--- src/rtl/queue_pkg.sv ---
// Shared definitions for both sides of the RAM-backed byte queue.
// Pointers carry one extra wrap bit above the RAM address.
package queue_pkg;

    localparam int ADDR_W = 10;
    localparam int DATA_W = 8;
    localparam int DEPTH  = 1 << ADDR_W;

    typedef logic [ADDR_W:0] ptr_t;

    function automatic ptr_t ptr_inc(input ptr_t p);
        return p + 1'b1;
    endfunction

endpackage

--- src/rtl/queue_out_buf.sv ---
// Two-entry registered FIFO between the RAM read port and the consumer.
// Entry 0 is always the head, so the output is a plain register with no mux.
module queue_out_buf #(
    parameter int DATA_W = queue_pkg::DATA_W
) (
    input  logic              clk,
    input  logic              rst_n,
    input  logic              i_push,
    input  logic [DATA_W-1:0] i_push_data,
    input  logic              i_pop,
    output logic [DATA_W-1:0] o_head,
    output logic [1:0]        o_occ
);

    logic [DATA_W-1:0] r_entry0;
    logic [DATA_W-1:0] r_entry1;
    logic [1:0]        r_occ;

    always_ff @(posedge clk or negedge rst_n) begin
        if (!rst_n) begin
            r_entry0 <= '0;
            r_entry1 <= '0;
            r_occ    <= 2'd0;
        end else begin
            case ({i_push, i_pop})
                2'b10: begin
                    if (r_occ == 2'd0) begin
                        r_entry0 <= i_push_data;
                    end else begin
                        r_entry1 <= i_push_data;
                    end
                    r_occ <= r_occ + 2'd1;
                end
                2'b01: begin
                    r_entry0 <= r_entry1;
                    r_occ    <= r_occ - 2'd1;
                end
                2'b11: begin
                    // Head leaves while the new word joins: occupancy holds, order is kept.
                    if (r_occ == 2'd1) begin
                        r_entry0 <= i_push_data;
                    end else begin
                        r_entry0 <= r_entry1;
                        r_entry1 <= i_push_data;
                    end
                end
                default: begin
                end
            endcase
        end
    end

    assign o_head = r_entry0;
    assign o_occ  = r_occ;

endmodule

--- src/rtl/queue_reader.sv ---
// Dequeue side of the RAM-backed queue: read pointer, RAM read issue (yielding
// to the writer) and a 2-entry prefetch buffer on a valid/ready output.
module queue_reader #(
    parameter int ADDR_W = queue_pkg::ADDR_W,
    parameter int DATA_W = queue_pkg::DATA_W
) (
    input  logic              clk,
    input  logic              rst_n,
    input  logic [ADDR_W:0]   wr_ptr,
    input  logic              wr_req,
    output logic [ADDR_W:0]   rd_ptr,
    output logic [ADDR_W-1:0] ram_addr,
    output logic              ram_sel,
    input  logic [DATA_W-1:0] ram_rdata,
    output logic [DATA_W-1:0] out_data,
    output logic              out_valid,
    input  logic              out_ready,
    output logic              empty
);

    // Handshake: a word transfers in every cycle where out_valid and out_ready
    // are both high; out_data holds while out_valid is high and out_ready is low.

    logic [ADDR_W:0] r_rd_ptr;
    logic            r_inflight;
    logic [1:0]      w_occ;
    logic [1:0]      w_pending;
    logic            w_ram_empty;
    logic            w_pop;
    logic            w_issue;

    assign w_ram_empty = (r_rd_ptr == wr_ptr);
    assign w_pop       = out_valid & out_ready;
    assign w_pending   = w_occ + {1'b0, r_inflight};

    // A pop frees a slot this cycle, so a full pipeline may still issue.
    assign w_issue = rst_n & !w_ram_empty & !wr_req & ((w_pending < 2'd2) | w_pop);

    always_ff @(posedge clk or negedge rst_n) begin
        if (!rst_n) begin
            r_rd_ptr   <= '0;
            r_inflight <= 1'b0;
        end else begin
            if (w_issue) begin
                r_rd_ptr <= r_rd_ptr + 1'b1;
            end
            r_inflight <= w_issue;
        end
    end

    queue_out_buf #(
        .DATA_W (DATA_W)
    ) u_out_buf (
        .clk         (clk),
        .rst_n       (rst_n),
        .i_push      (r_inflight),
        .i_push_data (ram_rdata),
        .i_pop       (w_pop),
        .o_head      (out_data),
        .o_occ       (w_occ)
    );

    assign rd_ptr    = r_rd_ptr;
    assign ram_addr  = r_rd_ptr[ADDR_W-1:0];
    assign ram_sel   = w_issue;
    assign out_valid = (w_occ != 2'd0);
    assign empty     = w_ram_empty & !r_inflight & (w_occ == 2'd0);

endmodule

--- config.mk ---
export PLATFORM = ihp-sg13g2
export DESIGN_NAME = queue_reader
export DESIGN_NICKNAME = d
export VERILOG_FILES = /design/src/rtl/queue_pkg.sv /design/src/rtl/queue_out_buf.sv /design/src/rtl/queue_reader.sv
export SDC_FILE = /design/constraint.sdc
export NUM_CORES = 1
export LEC_CHECK = 0
export ABC_AREA = 0
export BUFFER_PORTS_ARGS = -buffer_cell sg13g2_buf_2
export CORE_UTILIZATION = 40
export CTS_CLUSTER_DIAMETER = 100
export DETAILED_ROUTE_END_ITERATION = 8
export MAX_ROUTING_LAYER = Metal4
export PLACE_DENSITY_LB_ADDON = 0.05
export SYNTH_ARGS = -nofsm -noshare
export SYNTH_HDL_FRONTEND = slang
export SYNTH_SLANG_ARGS = --single-unit
--- constraint.sdc ---
create_clock -name clk -period 1.38 [get_ports clk]
set_clock_uncertainty 0.15 [all_clocks]
set_input_delay 0 -clock clk [delete_from_list [all_inputs] [get_ports clk]]
set_output_delay 0 -clock clk [all_outputs]
set_load 0.01 [all_outputs]
==> metrics.cfg <==
[status]
outcome=finished clean

[finish]
fin_cells=235
fin_util_pct=54.5
drive_above_1_share_pct=34.0
n_fill_cell=405
area_growth_pct=33.0
nNetsFinal=258
antenna_cells=0
stdcell_area_mm2=0.00383

[detailed_routing]
viasPerCell=5.29
route.detailed.drc=0
wire_per_inst_um=25.1
ant_nets=0
vias=1243
drtPass1Iterations=4
drt_wl_total_um=5890
dr.first_iter.drc_count=70

[sta]
fin_crit_sh_pct=96.9
report.final.slew_viol_count=0
rsz0062_at_grt=yes
timing.slew.headroom_pct=90.0
timing.fmax_ghz=0.748
worst_pin_slew_ns=0.250
hold_viol=0
setup_violations=0
fanout_violations=0
holdWs_ns=0.117
period_minus_slack_ns=1.34

[power_and_ir_drop]
switchingPower_mw=0.730
comb_power_share_pct=28.4
p_seq_share_pct=56.7
leakage_nw=224
power_frac_clock_pct=14.9
p_sw_share_pct=23.8
power_density_mw_per_mm2=802
p_int_mw=2.34
peakVddDrop_mv=5.31

[clocking]
clock-sinks=30
clock-root-buffer=buf_4
clockBufferDepth=2
clk_pin_slew_worst_paths_ns=0.04
cts-buffers-inserted=9
clock_latency_ns=0.22
tritoncts=built
htree_levels=3

[logic_synthesis]
ys_ff_latch=30
syn_area_mm2=0.00288
syn-num-nets=164
yosysWarnings=1
synth_seq_area_share_pct=51.0
yosysUniqueCellTypes=24
synth_cells=141
syn-mean-instance-area_um2=20.4

[die]
die_h_um=120
taps=0
start_util_pct=41.0
die_x_um=120
pin_count=55
core_mm2=0.00703
rows=22
dieArea_mm2=0.0144

[worst_setup_path]
critical_path_required_ns=1.32
critPathBufInv=3
endpoint_kind=register
crit_arrival_ns=1.28
criticalPathCategory=register to register
slowest_stage=dfrbpq_1
slowest_delay_ns=0.21
startpoint_type=register
crit_fanout=3
critPathTopFamily=simple AND/OR/NAND/NOR gates
path_cells=xnor2_1 -> nand4_1 -> nor3_2 -> buf_8 -> buf_1 -> buf_2 -> nor3_1 -> xor2_1

[place]
place_area_mm2=0.00335
port_buffers=54
hpwl_um=4380
place.gp.congestion=0.608
dp_cells=196

[global_routing]
grt_pass1_wl_um=8640
grt_use_total_pct=7.87
overflow=0
grt_pass1_vias=1335
grt_max_degree=9
antenna_found_initial=0

[worst_hold_path]
hold_class=input port to register

[run]
maxCapViolCount=0

flip-flops by register name, summed over array words and instances, names as in the netlist:
name / cells
u_out_buf.o_head: 8
rd_ptr: 11
r_inflight: 1
u_out_buf.r_entry1: 8
u_out_buf.o_occ: 2
final cells by class:
| cell class | count | area [um2] | share of cell area, % |
|---|---|---|---|
| timing repair buffer | 99 | 954 | 24.9 |
| multi-input combinational | 89 | 1220 | 31.8 |
| inverter | 6 | 38.1 | 0.995 |
| clock inverter | 2 | 10.9 | 0.284 |
| sequential | 30 | 1480 | 38.6 |
| clock buffer | 9 | 131 | 3.41 |
synthesized netlist by cell type:
master    count  area share, %
dfrbpq_1     30             51
buf_2         1           0.32
nor3_1        5            1.6
buf_4         2            1.0
a21oi_1       2           0.63
xor2_1        9            4.5
o21ai_1       5            1.6
nor4_2        3            2.3
or2_1         1           0.32
nor2b_1       3           0.95
mux2_1       25             16
nand2_2       1           0.38
nor3_2        1           0.57
nand3_1       4            1.3
nor2_1        3           0.76
nand4_1       3            1.1
buf_1        11            2.8
and2_1        1           0.32
inv_1         6            1.1
nor4_1        3            1.1
xnor2_1      15            7.6
nor2_2        1           0.38
nand2_1       4            1.0
buf_8         2            1.6
what timing repair did:
item | CTS | global route
hold endpoints to repair | 21 | 0
pin swaps | 2 | 6
setup buffers | 0 | 17
endpoints found under the setup margin | 2 | 4
hold buffers | 11 | 0
resized for setup | 7 | 5
kinds of logic (layout without fill, tap and decap cells):
| family | Yosys count | in the layout | share of synthesized area [%] |
|---|---|---|---|
| AO/OA/AOI/OAI | 7 | 7 | 2.21 |
| flip-flops | 30 | 30 | 51.0 |
| buffers and inverters | 22 | 116 | 6.87 |
| multiplexers | 25 | 25 | 15.8 |
| XOR/XNOR | 24 | 24 | 12.1 |
| AND/OR/NAND/NOR | 33 | 33 | 12.0 |
worst paths after layout:
path / startpoint / endpoint / depth (start not counted) / slack (ns)
min in group asynchronous: rst_n / rd_ptr[10] / 2 / 0.18
max reg2reg: rd_ptr[10] / rd_ptr[5] / 8 / 0.04
min reg2reg: rd_ptr[10] / rd_ptr[10] / 1 / 0.16
max: rd_ptr[10] / rd_ptr[5] / 8 / 0.04
max in group asynchronous: rst_n / rd_ptr[0] / 4 / 0.33
min: wr_ptr[9] / r_inflight / 6 / 0.12
per-stage QoR:
step	setup slack, ns	total power [mW]	setup TNS [ns]
2_1_floorplan	0.179	2.21	0
3_3_place_gp	0.0785	2.54	0
3_5_place_dp	0.0310	2.55	0
4_1_cts	0.00598	3.05	0
5_1_grt	-0.0216	3.23	-0.0763
6_report	0.0429	3.07	0
cells in the final DEF (no fill, tap or decap), types with 2 or more instances in the layout:
cell type and instances:
inv_1 7, o21ai_1 5, buf_8 2, nand2_1 4, xnor2_1 15, nor4_1 3
a21oi_1 2, nor3_1 4, dfrbpq_2 4, nand4_1 3, dfrbpq_1 26, nand3_1 4
buf_2 57, nor2_1 3, xor2_1 9, nor4_2 3, mux2_1 25, buf_4 9
nor3_2 2, nor2b_1 3, buf_1 29, dlygate4sd3_1 11
worst register-to-register path, delay by kind of cell, from the launching register on:
family | cells | stage delay (ns)
simple gates | 3 | 0.35
buf+inv | 3 | 0.29
flops | 1 | 0.21
xor+xnor | 2 | 0.20
power by group through the flow:
| stage | sequential [mW] | combinational [mW] | clock [mW] |
|---|---|---|---|
| 6_report | 1.74 | 0.873 | 0.457 |
| 5_1_grt | 1.77 | 0.954 | 0.504 |
| 4_1_cts | 1.77 | 0.812 | 0.468 |
| 3_5_place_dp | 1.77 | 0.786 | 0 |
| 3_3_place_gp | 1.76 | 0.781 | 0 |
| 2_1_floorplan | 1.79 | 0.423 | 0 |
per-layer routing:
metal,up-vias,GRT usage (%),routed length [um]
Metal5,-,-,0
Metal4,0,0,29
Metal3,7,9.14,2580
Metal2,554,14.1,3290
Metal1,682,-,-
No activity file was read; power rests on OpenSTA's default activity.
